===== config.mk =====
export PLATFORM = ihp-sg13g2
export DESIGN_NAME = load_extend_ctrl
export DESIGN_NICKNAME = d
export VERILOG_FILES = /design/src/rtl/load_extend_ctrl.sv
export SDC_FILE = /design/constraint.sdc
export NUM_CORES = 1
export LEC_CHECK = 0
export ABC_AREA = 1
export BUFFER_PORTS_ARGS = -buffer_cell sg13g2_buf_1
export CAP_MARGIN = 20
export CORE_ASPECT_RATIO = 0.75
export CORE_MARGIN = 35
export CORE_UTILIZATION = 30
export CTS_CLUSTER_SIZE = 6
export DETAILED_ROUTE_END_ITERATION = 8
export HOLD_SLACK_MARGIN = 0.08
export PLACE_DENSITY_LB_ADDON = 0.08
export RECOVER_POWER = 100
export SYNTH_ARGS = -nofsm -noshare
export SYNTH_HDL_FRONTEND = slang
export SYNTH_SLANG_ARGS = --single-unit
export TNS_END_PERCENT = 30

===== constraint.sdc =====
create_clock -name clk -period 2.75 [get_ports clk]
set_input_delay 0.1375 -clock clk [delete_from_list [all_inputs] [get_ports clk]]
set_output_delay 0.1375 -clock clk [all_outputs]
set_load 0.005 [all_outputs]

===== src/rtl/load_extend_ctrl.sv =====
// load_extend_ctrl: load-path sequencer. It issues one word read, selects the
// byte or halfword lane, and sign- or zero-extends the data to 32 bits.
// Ports: clk, reset_n; start/load_type/addr from control; mem_rd/mem_addr/
// mem_rdata to and from data memory; busy/done/err/result/load_count out.
// Optional: define LOAD_STATS_EN to count completed good loads.
module load_extend_ctrl #(
  parameter int MEM_LAT = 1
) (
  input  logic        clk,
  input  logic        reset_n,
  input  logic        start,
  input  logic [2:0]  load_type,
  input  logic [31:0] addr,
  output logic        mem_rd,
  output logic [31:0] mem_addr,
  input  logic [31:0] mem_rdata,
  output logic        busy,
  output logic        done,
  output logic        err,
  output logic [31:0] result,
  output logic [15:0] load_count
);

  typedef enum logic [1:0] {
    IDLE,
    ISSUE,
    WAIT,
    DONE
  } state_t;

  localparam logic [3:0] LAT_M1 = 4'(MEM_LAT - 1);

  state_t      state;
  state_t      state_nx;
  logic [3:0]  cnt;
  logic [3:0]  cnt_nx;
  logic [2:0]  typ;
  logic [1:0]  a_lo;
  logic        bad;
  logic        accept;
  logic        capture;
  logic        is_byte;
  logic        is_half;
  logic        uns;
  logic [7:0]  byte_l;
  logic [15:0] half_l;
  logic [31:0] ext;

  assign accept  = (state == IDLE) && start;
  assign capture = (state == WAIT) && (cnt == 4'd0);

  // Invalid type or misalignment, judged on the live request.
  always_comb begin
    bad = 1'b1;
    unique case (load_type)
      3'b000, 3'b100: bad = 1'b0;
      3'b001, 3'b101: bad = addr[0];
      3'b010:         bad = |addr[1:0];
      default:        bad = 1'b1;
    endcase
  end

  assign is_byte = (typ[1:0] == 2'b00);
  assign is_half = (typ[1:0] == 2'b01);
  assign uns     = typ[2];

  assign byte_l = mem_rdata[{a_lo, 3'b000} +: 8];
  assign half_l = a_lo[1] ? mem_rdata[31:16]
                          : mem_rdata[15:0];

  always_comb begin
    ext = mem_rdata;
    unique case (1'b1)
      is_byte: ext = {{24{byte_l[7] & ~uns}},
                      byte_l};
      is_half: ext = {{16{half_l[15] & ~uns}},
                      half_l};
      default: ext = mem_rdata;
    endcase
  end

  always_comb begin
    state_nx = state;
    cnt_nx   = cnt;
    unique case (state)
      IDLE: begin
        if (start)
          state_nx = bad ? DONE : ISSUE;
      end
      ISSUE: begin
        state_nx = WAIT;
        cnt_nx   = LAT_M1;
      end
      WAIT: begin
        if (cnt == 4'd0)
          state_nx = DONE;
        else
          cnt_nx = cnt - 4'd1;
      end
      DONE: state_nx = IDLE;
    endcase
  end

  // Strobes decode from the async-reset state, so reset kills them at once.
  assign mem_rd = (state == ISSUE);
  assign busy   = (state != IDLE);
  assign done   = (state == DONE);

  always_ff @(posedge clk or negedge reset_n) begin
    if (!reset_n) begin
      state    <= IDLE;
      cnt      <= 4'd0;
      typ      <= 3'd0;
      a_lo     <= 2'd0;
      mem_addr <= 32'd0;
      err      <= 1'b0;
      result   <= 32'd0;
    end else begin
      state <= state_nx;
      cnt   <= cnt_nx;
      if (accept) begin
        typ      <= load_type;
        a_lo     <= addr[1:0];
        mem_addr <= {addr[31:2], 2'b00};
        err      <= bad;
        if (bad)
          result <= 32'd0;
      end
      if (capture)
        result <= ext;
    end
  end

`ifdef LOAD_STATS_EN
  logic [15:0] stat_q;

  // Bumped on the edge entering DONE, so it is current while done is high.
  always_ff @(posedge clk or negedge reset_n) begin
    if (!reset_n)
      stat_q <= 16'h0000;
    else if (capture && (stat_q != 16'hFFFF))
      stat_q <= stat_q + 16'h0001;
  end

  assign load_count = stat_q;
`else
  assign load_count = 16'h0000;
`endif

endmodule


===== ihp-sg13g2_excerpts/config.mk =====
# Some lines of ihp-sg13g2/config.mk
# The design's config.mk overrides what is set with ?=.
export DONT_USE_CELLS += \
sg13g2_lgcp_1 \
sg13g2_sighold \
sg13g2_slgcp_1 \
sg13g2_dfrbp_2
export IO_PLACER_V ?= Metal2
export IO_PLACER_H ?= Metal3
export CORE_MARGIN ?= 17.5
export PLACE_DENSITY ?= 0.65
export MIN_ROUTING_LAYER    ?= Metal2
export MAX_ROUTING_LAYER    ?= Metal5

===== ihp-sg13g2_excerpts/tech.lef =====
# Some lines of ihp-sg13g2/lef/sg13g2_tech.lef
LAYER Metal1
  TYPE ROUTING ;
  DIRECTION HORIZONTAL ;
  PITCH 0.42 ;
  WIDTH 0.16 ;
END Metal1
LAYER Metal2
  TYPE ROUTING ;
  DIRECTION VERTICAL ;
  PITCH 0.48 ;
  WIDTH 0.20 ;
END Metal2
LAYER Metal3
  TYPE ROUTING ;
  DIRECTION HORIZONTAL ;
  PITCH 0.42 ;
  WIDTH 0.20 ;
END Metal3
LAYER Metal4
  TYPE ROUTING ;
  DIRECTION VERTICAL ;
  PITCH 0.48 ;
  WIDTH 0.20 ;
END Metal4
LAYER Metal5
  TYPE ROUTING ;
  DIRECTION HORIZONTAL ;
  PITCH 0.42 ;
  WIDTH 0.20 ;
END Metal5
# Some lines of ihp-sg13g2/lef/sg13g2_stdcell.lef
SITE CoreSite
  CLASS CORE ;
  SIZE 0.48 BY 3.78 ;
END CoreSite

===== ihp-sg13g2_excerpts/setRC.tcl =====
# Some lines of ihp-sg13g2/setRC.tcl
# Resistance in kohm and capacitance in pF, per um of wire. Final timing uses extracted values instead.
set_layer_rc -layer Metal2 -resistance 2.53519E-03 -capacitance 1.69121E-04
set_layer_rc -layer Metal3 -resistance 1.54329E-03 -capacitance 1.82832E-04
set_layer_rc -layer Metal4 -resistance 6.31424E-04 -capacitance 1.66454E-04
set_layer_rc -layer Metal5 -resistance 6.84051E-04 -capacitance 8.57431E-05
set_wire_rc -signal -resistance 2.07259E-03 -capacitance 1.73072E-04
set_wire_rc -clock -resistance 2.48603E-03 -capacitance 1.44812E-04

===== ihp-sg13g2_excerpts/cells.lib =====
/* Excerpt of the cell library that the flow read, with its values unchanged. It holds, for a
   selection of cell families, the type with the most total area after synthesis of the first run.
   It also covers part of the worst setup path after layout of the first run. Delay tables are given
   for some arcs of that path, cut to the rows and columns near its slews and loads. Further tables
   are examples, with their first few index points only. Everything else is left out. */
/* ihp-sg13g2/lib/sg13g2_stdcell_typ_1p20V_25C.lib */
library (sg13g2_stdcell_typ_1p20V_25C) {
  delay_model : table_lookup;
  capacitive_load_unit (1,pf);
  leakage_power_unit : "1pW";
  time_unit : "1ns";
  voltage_unit : "1V";
  input_threshold_pct_fall : 50;
  input_threshold_pct_rise : 50;
  nom_temperature : 25;
  nom_voltage : 1.2;
  output_threshold_pct_fall : 50;
  output_threshold_pct_rise : 50;
  slew_lower_threshold_pct_fall : 20;
  slew_lower_threshold_pct_rise : 20;
  slew_upper_threshold_pct_fall : 80;
  slew_upper_threshold_pct_rise : 80;
  operating_conditions (sg13g2_stdcell_typ_1p20V_25C) {
    process : 1;
    temperature : 25;
    voltage : 1.2;
  }
  lu_table_template (TIMING_DELAY_7x7ds1) {
    variable_1 : input_net_transition;
    variable_2 : total_output_net_capacitance;
  }
  power_lut_template (passive_POWER_7x1ds1) {
    variable_1 : input_transition_time;
  }
  cell (sg13g2_buf_1) {
    area : 7.2576;
    pin (X) {
      direction : "output";
      function : "A";
      timing () {
        related_pin : "A";
        timing_sense : positive_unate;
        timing_type : combinational;
        cell_rise (TIMING_DELAY_7x7ds1) {
          index_1 ("0.0186, 0.0966, 0.174, 0.3294, 0.6408");
          index_2 ("0.0234, 0.039, 0.0648");
          values ( \
            "0.115315, 0.158891, 0.230819", \
            "0.149228, 0.192875, 0.26469", \
            "0.170779, 0.214343, 0.286279", \
            "0.202704, 0.246186, 0.317797", \
            "0.249008, 0.292117, 0.363637" \
          );
        }
      }
    }
    pin (A) {
      direction : "input";
      capacitance : 0.00226339;
    }
  }
  cell (sg13g2_dfrbpq_1) {
    area : 48.9888;
    cell_leakage_power : 510.516;
    pin (Q) {
      direction : "output";
      function : "IQ";
      timing () {
        related_pin : "CLK";
        timing_sense : non_unate;
        timing_type : rising_edge;
        cell_fall (TIMING_DELAY_7x7ds1) {
          index_1 ("0.0186, 0.0966");
          index_2 ("0.001, 0.0234, 0.039");
          values ( \
            "0.154285, 0.209118, 0.243731", \
            "0.191894, 0.246853, 0.281603" \
          );
        }
      }
    }
    pin (CLK) {
      direction : "input";
      capacitance : 0.00276968;
      internal_power () {
        rise_power (passive_POWER_7x1ds1) {
          index_1 ("0.0186, 0.0966, 0.174");
          values ( \
            "0.0110468, 0.0106605, 0.0106869" \
          );
        }
      }
    }
    pin (D) {
      direction : "input";
      capacitance : 0.00141962;
    }
    pin (RESET_B) {
      direction : "input";
      capacitance : 0.00508666;
    }
    ff (IQ,IQN) {
      clear : "RESET_B'";
      clocked_on : "CLK";
      next_state : "D";
    }
  }
  cell (sg13g2_inv_1) {
    area : 5.4432;
    pin (Y) {
      direction : "output";
      function : "!(A)";
      timing () {
        related_pin : "A";
        timing_sense : negative_unate;
        timing_type : combinational;
        cell_rise (TIMING_DELAY_7x7ds1) {
          index_1 ("0.0186, 0.0966, 0.174");
          index_2 ("0.001, 0.0234");
          values ( \
            "0.0205647, 0.0848969", \
            "0.0398334, 0.127379", \
            "0.0494593, 0.16103" \
          );
        }
      }
    }
    pin (A) {
      direction : "input";
      capacitance : 0.00286745;
    }
  }
  cell (sg13g2_mux2_1) {
    area : 18.144;
    cell_leakage_power : 246.339;
    pin (X) {
      direction : "output";
      function : "(!S*A0)+(S*A1)";
    }
    pin (A0) {
      direction : "input";
      capacitance : 0.00278055;
    }
    pin (A1) {
      direction : "input";
      capacitance : 0.00288461;
    }
    pin (S) {
      direction : "input";
      capacitance : 0.00505031;
    }
  }
  cell (sg13g2_nand2_1) {
    area : 7.2576;
    cell_leakage_power : 81.2456;
    pin (Y) {
      direction : "output";
      function : "!(A*B)";
      timing () {
        related_pin : "A";
        timing_sense : negative_unate;
        timing_type : combinational;
        cell_rise (TIMING_DELAY_7x7ds1) {
          index_1 ("0.174, 0.3294");
          index_2 ("0.001, 0.0234, 0.039, 0.0648");
          values ( \
            "0.0541793, 0.163308, 0.213434, 0.287968", \
            "0.0673349, 0.215685, 0.278617, 0.36541" \
          );
        }
        cell_fall (TIMING_DELAY_7x7ds1) {
          index_1 ("0.0186, 0.0966, 0.174");
          index_2 ("0.0234, 0.039, 0.0648");
          values ( \
            "0.124142, 0.187883, 0.29313", \
            "0.165599, 0.230177, 0.335584", \
            "0.201198, 0.27019, 0.377409" \
          );
        }
      }
    }
    pin (A) {
      direction : "input";
      capacitance : 0.00288593;
    }
    pin (B) {
      direction : "input";
      capacitance : 0.00297812;
    }
  }
  cell (sg13g2_nor2_1) {
    area : 7.2576;
    pin (Y) {
      direction : "output";
      function : "!(A+B)";
      timing () {
        related_pin : "A";
        timing_sense : negative_unate;
        timing_type : combinational;
        cell_rise (TIMING_DELAY_7x7ds1) {
          index_1 ("0.0186, 0.0966");
          index_2 ("0.001, 0.0234");
          values ( \
            "0.0419479, 0.172917", \
            "0.0656106, 0.20404" \
          );
        }
      }
    }
    pin (A) {
      direction : "input";
      capacitance : 0.00304068;
    }
    pin (B) {
      direction : "input";
      capacitance : 0.00291906;
    }
  }
  cell (sg13g2_o21ai_1) {
    area : 9.072;
    cell_leakage_power : 126.64;
    pin (Y) {
      direction : "output";
      function : "!((A1+A2)*B1)";
      timing () {
        related_pin : "A2";
        timing_sense : negative_unate;
        timing_type : combinational;
        cell_fall (TIMING_DELAY_7x7ds1) {
          index_1 ("0.0966, 0.174");
          index_2 ("0.001, 0.0234");
          values ( \
            "0.0625656, 0.168741", \
            "0.0752713, 0.197652" \
          );
        }
      }
    }
    pin (A1) {
      direction : "input";
      capacitance : 0.00337155;
    }
    pin (A2) {
      direction : "input";
      capacitance : 0.0033406;
    }
    pin (B1) {
      direction : "input";
      capacitance : 0.00320963;
    }
  }
}

* Word level (Yosys, flattened, before mapping)
Index checks and enable logic that the tools add are counted.
** Word-level totals
- Flip-flop bits (word level) :: 74
- Bits in latches :: 0
- Memory bits (writable) :: 0
- Bits in read-only memories :: 0
- Input port bits :: 70
- Output and inout bits :: 84
- Word-level logic and storage cells :: 51
- Memories :: 0
** Operators by class
- $add $sub $neg :: 1
- $mul :: 0
- Divide/modulo/power cells :: 0
- $lt $le $gt $ge :: 0
- Equal/unequal tests :: 11
- Shift operators :: 1
- Muxes and demuxes :: 12
- Bitwise logic cells :: 3
- Reduce and logical (&&, ||, !) cells :: 16
** Operators with widths (number)
- 32-bit 2-to-1 mux :: 3
- 32-bit case mux with 2 select lines :: 1
- 32-bit by 6-bit variable part select with 8-bit output :: 1
- 16-bit 2-to-1 mux :: 1
- 2-bit case mux with 4 select lines :: 1
- 4-bit case mux with 2 select lines :: 1
- 2-bit nonzero test :: 4
- 3-bit equality test, second input constant :: 2
- 2-bit 2-to-1 mux :: 3
- 2-bit AND reduction :: 3
- 2-bit OR reduction :: 3
- 2-bit by 1-bit equality test with 1-bit output, second input constant :: 2
- 2-bit equality test, second input constant :: 2
- 2-bit logical NOT :: 2
- 4-bit logical NOT :: 1
- 4-bit 2-to-1 mux :: 1
- 2-bit != test, second input constant :: 2
- 4-bit by 1-bit subtractor with 4-bit output, second input constant :: 1
- 3-bit by 1-bit equality test with 1-bit output, second input constant :: 1
- 3-bit by 2-bit equality test with 1-bit output, second input constant :: 1
- 3-bit logical NOT :: 1
- 1-bit case mux with 3 select lines :: 1
- 1-bit AND :: 2
- 1-bit logical AND :: 2
- 2 further kinds :: 2

* Depth between registers and ports, before layout
Gate-level depths: netlist of the first run.
- Depth in word-level cells :: 6
- Gate-level depth with buffers :: 11
- Mapped depth without buffers :: 9

* Worst setup path after synthesis of the first run
No wires, ideal clock.
- Kind :: flip-flop to flip-flop
- From :: register a_lo[0]
- To :: register result[15]
- Arrival :: 841 ps
- Required time :: 2624 ps
- Setup slack :: 1783 ps
- Stages on the path, launching flop included :: 10
- Buffers on the path :: 1
- Period minus slack after synthesis :: 967 ps
- Cell sequence :: dfrbpq_1 inv_1 nor3_2 nand2_2 nand2_2 nand2_2 buf_4 nand2_1 nand2_1 o21ai_1
** Between the ends
- Word-level cells in the longest chain between the ends :: 4
** Ends and longest elaborated chain
- from (decl) :: RTL line 38 : logic [1:0] a_lo;
- from (signal assigned) :: RTL line 123 : a_lo <= addr[1:0];
- 32-bit by 6-bit variable part select with 8-bit output :: RTL line 67 : assign byte_l = mem_rdata[{a_lo, 3'b000} +: 8];
- 1-bit AND :: RTL line 74 : is_byte: ext = {{24{byte_l[7] & ~uns}},
- 32-bit case mux with 2 select lines :: RTL line 73 : unique case (1'b1)
- 32-bit 2-to-1 mux :: RTL line 129 : if (capture)
- to (signal assigned) :: RTL line 130 : result <= ext;
- to (decl) :: RTL line 20 : output logic [31:0] result,
Every way passes these cells.
A chain may end at the register's enable or synchronous reset.

* Worst setup path after layout of the first run
- From :: register state[0]
- To :: register result[13]
** Between the ends
- Word-level cells in the longest chain between the ends :: 4
** Ends and longest elaborated chain
- from (decl) :: RTL line 33 : state_t state;
- from (signal assigned) :: RTL line 119 : state <= state_nx;
- 2-bit equality test or 2-bit logical NOT (tied branches) :: RTL line 50, 49
- 1-bit logical AND (on tied branches) :: RTL line 50, 49
- 2-bit nonzero test (no source line)
- 2-bit AND reduction (no source line)
Several ways; a longest one is shown, not always the timed one.

* The excerpt's cells in the synthesized netlist of the first run
** Instances and area
- dfrbpq_1 :: number 74, area 3625.2 um^2
- nand2_1 :: number 114, area 827.4 um^2
- mux2_1 :: number 36, area 653.2 um^2
- o21ai_1 :: number 37, area 335.7 um^2
- inv_1 :: number 43, area 234.1 um^2
- buf_1 :: number 28, area 203.2 um^2
- nor2_1 :: number 6, area 43.5 um^2
- other types (16) :: number 84, area 868.8 um^2
- all cells :: number 422, area 6791.0 um^2

* Slew, load and delay along the final worst setup path of the first run
Extracted parasitics: loads include the wires, and delays are computed at the effective capacitance, not at the whole load.
** Start of the path
- Kind :: flip-flop to flip-flop
- Clock arrival at the launching flip-flop :: 0.2900 ns
** Arcs
- dfrbpq_1 :: pins CLK -> Q, edges rise -> fall, input wire delay 0.0000 ns, input transition 0.0274 ns, output load 0.0150 pF, arc delay 0.1928 ns
- nor2_1 :: pins A -> Y, edges fall -> rise, input wire delay 0.0001 ns, input transition 0.0542 ns, output load 0.0084 pF, arc delay 0.0973 ns
- nand2_1 :: pins A -> Y, edges rise -> fall, input wire delay 0.0001 ns, input transition 0.0894 ns, output load 0.0272 pF, arc delay 0.1776 ns
- inv_1 :: pins A -> Y, edges fall -> rise, input wire delay 0.0003 ns, input transition 0.1645 ns, output load 0.0080 pF, arc delay 0.0822 ns
- nand3_1 :: pins C -> Y, edges rise -> fall, input wire delay 0.0000 ns, input transition 0.0644 ns, output load 0.0193 pF, arc delay 0.1852 ns
- nand2_1 :: pins A -> Y, edges fall -> rise, input wire delay 0.0003 ns, input transition 0.1815 ns, output load 0.0258 pF, arc delay 0.1734 ns
- buf_1 :: pins A -> X, edges rise -> rise, input wire delay 0.0004 ns, input transition 0.1426 ns, output load 0.0546 pF, arc delay 0.2484 ns
- buf_1 :: pins A -> X, edges rise -> rise, input wire delay 0.0010 ns, input transition 0.2268 ns, output load 0.0297 pF, arc delay 0.1991 ns
- o21ai_1 :: pins A2 -> Y, edges rise -> fall, input wire delay 0.0002 ns, input transition 0.1278 ns, output load 0.0053 pF, arc delay 0.0894 ns
** At the end point
- Arrival :: 1.7378 ns
- Required time :: 2.9186 ns
- Setup slack :: 1.1808 ns

==> results.py, run 1 <==
metrics = {
    "run_status": {
        "status": "finished with violations",
        "violations": "max-fanout violations",
    },
    "critical_path": {
        "crit_path_start_kind": "flip-flop",
        "crit_path_end_kind": "flip-flop",
        "cp_top_family": "simple AND/OR/NAND/NOR gates",
        "cp.arrival_ns": 1.74,
        "cpMaxStageDelayCell": "buf_1",
        "crit_fanout": 8,
        "path_cells": "nor2_1 -> nand2_1 -> inv_1 -> nand3_1 -> nand2_1 -> buf_1 -> buf_1 -> o21ai_1",
        "cp.required_ns": 2.92,
        "crit_type": "flip-flop to flip-flop",
        "path_buf_inv": 3,
        "slowest_delay_ns": 0.25,
    },
    "yosys": {
        "ys_seq_area_share_pct": 53.4,
        "ys_seq_elements": 74,
        "syn_area_um2": 6790,
        "synth_area_leaders": "dfrbpq_1, nand2_1, mux2_1, nand3_1, o21ai_1",
        "avgSynthCellArea_um2": 16.1,
        "synth_area_leader_cell": "dfrbpq_1",
        "synth.distinct_cells": 23,
        "synthCells": 422,
        "ys.flop_type": "dfrbpq_1",
        "yosysMostFrequentCell": "nand2_1",
        "yosys-top-cells-count": "nand2_1, dfrbpq_1, inv_1",
        "synth_top_area_share_pct": 53.4,
        "ys_warn_count": 1,
    },
    "finish": {
        "fin_nets": 702,
        "diodes": 0,
        "syn2layout_area_growth_pct": 35.3,
        "design_area_um2": 9190,
        "fillers": 1362,
        "drive_gt1_share_pct": 3.30,
    },
    "timing": {
        "slew-limit-headroom_pct": 85.0,
        "slew_violations": 0,
        "tightest_slew_ns": 0.376,
        "setup_viol": 0,
        "fanout_violations": 1,
        "fin_crit_ns": 1.57,
        "period_share_pct": 57.1,
        "rsz0062_at_grt": "false",
        "fin_skew_ns": 0.00239,
        "max_freq_mhz": 637,
        "hold_viol_final": 0,
        "fin_setup_tns_ns": 0,
    },
    "placed_design": {
        "place_area_um2": 7830,
        "dp_hpwl_mm": 16.8,
        "port_buffers": 135,
        "gp_congestion": 0.546,
    },
    "pwr": {
        "total_power_w": 0.00497,
        "p_leak_nw": 830,
        "ir_drop_uv": 10300,
        "p_per_area_nw_per_um2": 541,
    },
    "route": {
        "wl_metal2_mm": 11.1,
        "drc_errors": 0,
        "drt_pass1_iterations": 4,
        "vias": 3349,
        "wl_mm": 20.5,
        "metal4_length_um": 221,
        "wl_per_cell_um": 32.2,
        "drt_iter0_drc": 160,
        "drtAntennaViolNets": 0,
        "viasPerCell": 5.27,
        "route.metal3.wl_mm": 9.13,
    },
    "clock_tree": {
        "path_clk_slew_ns": 0.03,
        "cts_sinks": 74,
        "clk_path_buf_depth": 2,
        "clock_latency_ns": 0.29,
        "tritoncts": "done",
        "cts_hold_buf": 37,
        "cts_resized": 0,
        "cts_made_buffers": 17,
        "cts-htree-levels": 4,
        "postCtsSetupRepairBufs": 0,
        "cts-root-buf": "buf_8",
    },
    "global_route": {
        "grt_pass1_vias": 3762,
        "grt_usage_pct": 5.71,
        "grt_pass1_wl_mm": 30.0,
        "grt_max_degree": 17,
        "antenna_found_initial": 0,
        "grt-ovfl-total": 0,
    },
    "die": {
        "rows": 33,
        "dieArea_um2": 48800,
        "num_io_pins": 154,
        "dieWidth_um": 244,
        "die_y_um": 200,
        "tap_cells": 0,
        "start_util_pct": 31.4,
        "core_area_um2": 21600,
    },
    "worst_hold_path": {
        "holdCritPathClass": "primary input to flip-flop",
    },
    "run": {
        "drv_cap": 0,
    },
}
[kinds of logic after synthesis]
| group | Yosys count | share of synthesized area (%) |
|---|---|---|
| other cells | 1 | 0.107 |
| simple gates | 180 | 21.3 |
| compound gates | 48 | 6.60 |
| flops | 74 | 53.4 |
| mux | 36 | 9.62 |
| buf+inv | 83 | 8.98 |
[cells in the final DEF (no fill, tap or decap)]
cell type	count
buf_16	16
nand3_1	41
mux2_1	36
inv_1	50
a22oi_1	7
buf_1	176
nor3_1	4
o21ai_1	37
tielo	18
nand2_2	2
nand2_1	119
nor2_1	7
dfrbpq_1	74
buf_8	1
nor2_2	1
and2_1	2
and3_1	1
dlygate4sd3_1	37
nand4_1	1
a21oi_1	4
nor3_2	1
nand3b_1	1
[worst register-to-register path: cells and delay by family, from the launching register on]
family | cells | stage delay, ns
AND/OR/NAND/NOR | 4 | 0.64
flip-flops | 1 | 0.19
AO/OA/AOI/OAI | 1 | 0.09
buffers and inverters | 3 | 0.53
[flip-flops by register name, summed over array words and instances, names as in the netlist]
| register | cells |
|---|---|
| err | 1 |
| typ | 3 |
| cnt | 4 |
| result | 32 |
| state | 2 |
| a_lo | 2 |
| mem_addr | 30 |
[layout make-up]
class	count	area (um^2)	share of cell area, %
Clock inverter	6	32.7	0.356
Timing Repair Buffer	213	1880	20.5
Inverter	44	240	2.61
Sequential cell	74	3630	39.5
Clock buffer	17	749	8.16
Multi-Input combinational cell	264	2530	27.5
Tie cell	18	131	1.42
[layer usage]
layer	vias to the layer above	global-route usage (%)	part of all wire (%)
Metal4	0	0	1.1
Metal1	1821	-	-
Metal2	1492	13.8	54
Metal3	36	9.50	45
Metal5	-	0	0
[per-stage QoR]
stage	util [%]	instances	setup slack, ns	hold WS [ns]
5_1_grt	42.5	636	0.971	0.149
4_1_cts	42.6	636	1.29	0.117
3_5_place_dp	36.2	576	1.29	0.281
3_3_place_gp	36.2	576	1.37	0.282
2_1_floorplan	-	439	1.78	0.235
6_report	42.5	636	1.18	0.144
[report_power, final]
part           internal (W)  total (W)  switching (W)
clock network      0.000875    0.00125       0.000375
logic              0.000623    0.00144       0.000818
registers           0.00212    0.00228       0.000161
[worst paths after layout]
kind / start / end / slack [ns] / cells after the start
worst max-delay path: state[0]$_DFFE_PN0P_ / result[13]$_DFFE_PN0P_ / 1.18 / 8
worst min-delay path: mem_rdata[16] / result[16]$_DFFE_PN0P_ / 0.14 / 5
worst max register to register: state[0]$_DFFE_PN0P_ / result[13]$_DFFE_PN0P_ / 1.18 / 8
worst min register to register: cnt[3]$_DFFE_PN0P_ / cnt[2]$_DFFE_PN0P_ / 0.29 / 2
max in group asynchronous: reset_n / mem_addr[22]$_DFFE_PN0P_ / 1.83 / 4
min in group asynchronous: reset_n / mem_addr[24]$_DFFE_PN0P_ / 0.19 / 1
(Power assumes the default switching activity.)
==> inputs of run 2 (changes only) <==
--- a/config.mk
+++ b/config.mk
@@ -5,7 +5,7 @@
 export SDC_FILE = /design/constraint.sdc
 export NUM_CORES = 1
 export LEC_CHECK = 0
-export ABC_AREA = 1
+export ABC_AREA = 0
 export BUFFER_PORTS_ARGS = -buffer_cell sg13g2_buf_1
 export CAP_MARGIN = 20
 export CORE_ASPECT_RATIO = 0.75
==> constraint.sdc (replaced) <==
create_clock -name clk -period 1.42 [get_ports clk]
set_input_delay 0.071 -clock clk [delete_from_list [all_inputs] [get_ports clk]]
set_output_delay 0.071 -clock clk [all_outputs]
set_load 0.005 [all_outputs]
==> results.py, run 2 <==
metrics = {
    "die": {
        "num_io_pins": 154,
        "dieArea_um2": 49600,
        "start_util_pct": 30.8,
        "core_area_um2": 22600,
        "dieWidth_um": 246,
        "tap_cells": 0,
        "die_y_um": 202,
        "rows": 34,
    },
    "timing": {
        "rsz0062_at_grt": "false",
        "fin_setup_tns_ns": 0,
        "period_share_pct": 89.7,
        "slew-limit-headroom_pct": 85.4,
        "fanout_violations": 1,
        "tightest_slew_ns": 0.367,
        "fin_crit_ns": 1.27,
        "max_freq_mhz": 785,
        "setup_viol": 0,
        "hold_viol_final": 0,
        "slew_violations": 0,
        "fin_skew_ns": 0.00327,
    },
    "yosys": {
        "synthCells": 368,
        "synth.distinct_cells": 30,
        "synth_area_leaders": "dfrbpq_1, mux2_1, nand3_1, o21ai_1, buf_8",
        "yosysMostFrequentCell": "dfrbpq_1",
        "ys_warn_count": 1,
        "ys_seq_area_share_pct": 52.1,
        "ys.flop_type": "dfrbpq_1",
        "synth_top_area_share_pct": 52.1,
        "syn_area_um2": 6950,
        "avgSynthCellArea_um2": 18.9,
        "ys_seq_elements": 74,
        "synth_area_leader_cell": "dfrbpq_1",
        "yosys-top-cells-count": "dfrbpq_1, nand3_1, o21ai_1",
    },
    "pwr": {
        "total_power_w": 0.00995,
        "ir_drop_uv": 11500,
        "p_per_area_nw_per_um2": 1050,
        "p_leak_nw": 878,
    },
    "route": {
        "wl_mm": 20.8,
        "drt_pass1_iterations": 4,
        "vias": 3439,
        "viasPerCell": 5.69,
        "drtAntennaViolNets": 0,
        "drt_iter0_drc": 167,
        "wl_per_cell_um": 34.4,
        "drc_errors": 0,
    },
    "critical_path": {
        "crit_fanout": 8,
        "cp.arrival_ns": 1.43,
        "crit_path_start_kind": "primary input",
        "crit_path_end_kind": "flip-flop",
        "crit_type": "primary input to flip-flop",
        "cp.required_ns": 1.58,
    },
    "global_route": {
        "grt_max_degree": 17,
        "grt_usage_pct": 5.50,
        "grt_pass1_vias": 3837,
        "grt-ovfl-total": 0,
        "grt_pass1_wl_mm": 30.1,
        "antenna_found_initial": 0,
    },
    "clock_tree": {
        "tritoncts": "done",
        "clk_path_buf_depth": 2,
        "path_clk_slew_ns": 0.03,
        "cts-htree-levels": 4,
        "cts-root-buf": "buf_8",
        "cts_made_buffers": 17,
        "cts_sinks": 74,
        "clock_latency_ns": 0.29,
        "cts_resized": 0,
    },
    "finish": {
        "diodes": 0,
        "multiInputGateArea_um2": 2650,
        "fin_nets": 670,
        "regMostFlops": "result",
        "final_common_cell": "buf_1",
        "syn2layout_area_growth_pct": 36.8,
        "largestRegisters": "result: 32 flops, mem_addr: 30 flops, cnt: 4 flops",
        "fillers": 1413,
        "final_cell_mix": "buf_1, dfrbpq_1, nand3_1, dlygate4sd3_1, o21ai_1",
        "seqCellArea_um2": 3630,
        "largest_register_ff_count": 32,
        "drive_gt1_share_pct": 4.47,
    },
    "run_status": {
        "violations": "max-fanout violations",
        "status": "finished with violations",
    },
    "placed_design": {
        "gp_congestion": 0.542,
        "port_buffers": 135,
        "dp_hpwl_mm": 17.2,
    },
    "run": {
        "drv_cap": 0,
    },
    "worst_hold_path": {
        "holdCritPathClass": "primary input to flip-flop",
    },
}
[run 2: cells by family (layout without fill, tap and decap cells)]
| group | after synthesis | count (layout) | synth area share [%] |
|---|---|---|---|
| simple gates | 129 | 129 | 17.5 |
| buf+inv | 52 | 271 | 9.66 |
| flops | 74 | 74 | 52.1 |
| other cells | 1 | 18 | 0.104 |
| compound gates | 75 | 75 | 10.4 |
| mux | 37 | 37 | 10.2 |
[run 2: repair_timing]
action	in CTS	in global routing
hold endpoints to repair	54	0
setup buffers	0	1
hold buffers	54	0
endpoints found under the setup margin	0	1
[run 2: stage by stage]
stage	instance area (um^2)	hold slack [ns]	cells	setup slack (ns)	utilization, %
final	9510	0.0905	604	0.147	42.1
after detailed placement	7860	0.263	526	0.130	34.8
after floorplan	7080	0.168	385	0.422	-
after CTS	9520	0.0866	603	0.119	42.2
after global placement	7860	0.263	526	0.126	34.8
after global routing	9510	0.103	604	0.0601	42.1
[run 2: report_power, final]
| group | switching (W) | internal (W) |
|---|---|---|
| registers | 0.000341 | 0.00415 |
| clock network | 0.000714 | 0.00170 |
| logic | 0.00164 | 0.00140 |
| total | 0.00270 | 0.00725 |
[run 2: layout make-up]
class,instances,share of cell area [%]
flip-flops and latches,74,38.1
clock buffers,17,7.88
inverters,3,0.229
clock inverters,6,0.343
tie cells,18,1.37
multi-input cells,241,27.9
repair buffers,245,24.2
[run 2: critical path: stages]
cell and delay [ns]:
dlygate4sd3_1 0.36, buf_1 0.11, nor4_1 0.19, or4_1 0.24
buf_8 0.13, buf_1 0.16, nand3_1 0.12, o21ai_1 0.05
[run 2: path summary, 6_finish.rpt]
| path | startpoint | to | slack (ns) | cells after the start |
|---|---|---|---|---|
| max in group asynchronous | reset_n | result[12]$_DFFE_PN0P_ | 0.74 | 3 |
| worst min-delay path | mem_rdata[24] | result[24]$_DFFE_PN0P_ | 0.09 | 3 |
| worst max register to register | cnt[0]$_DFFE_PN0P_ | result[28]$_DFFE_PN0P_ | 0.21 | 6 |
| worst min register to register | result[3]$_DFFE_PN0P_ | result[3]$_DFFE_PN0P_ | 0.28 | 2 |
| min in group asynchronous | reset_n | mem_addr[11]$_DFFE_PN0P_ | 0.11 | 1 |
| worst max-delay path | addr[1] | result[28]$_DFFE_PN0P_ | 0.15 | 8 |
[run 2: layer usage]
metal / GRT usage, % / up-vias / wire length, um
Metal1: - / 1827 / -
Metal2: 12.8 / 1591 / 11000
Metal3: 9.52 / 21 / 9720
Metal4: 0 / 0 / 84
Metal5: 0 / - / 0
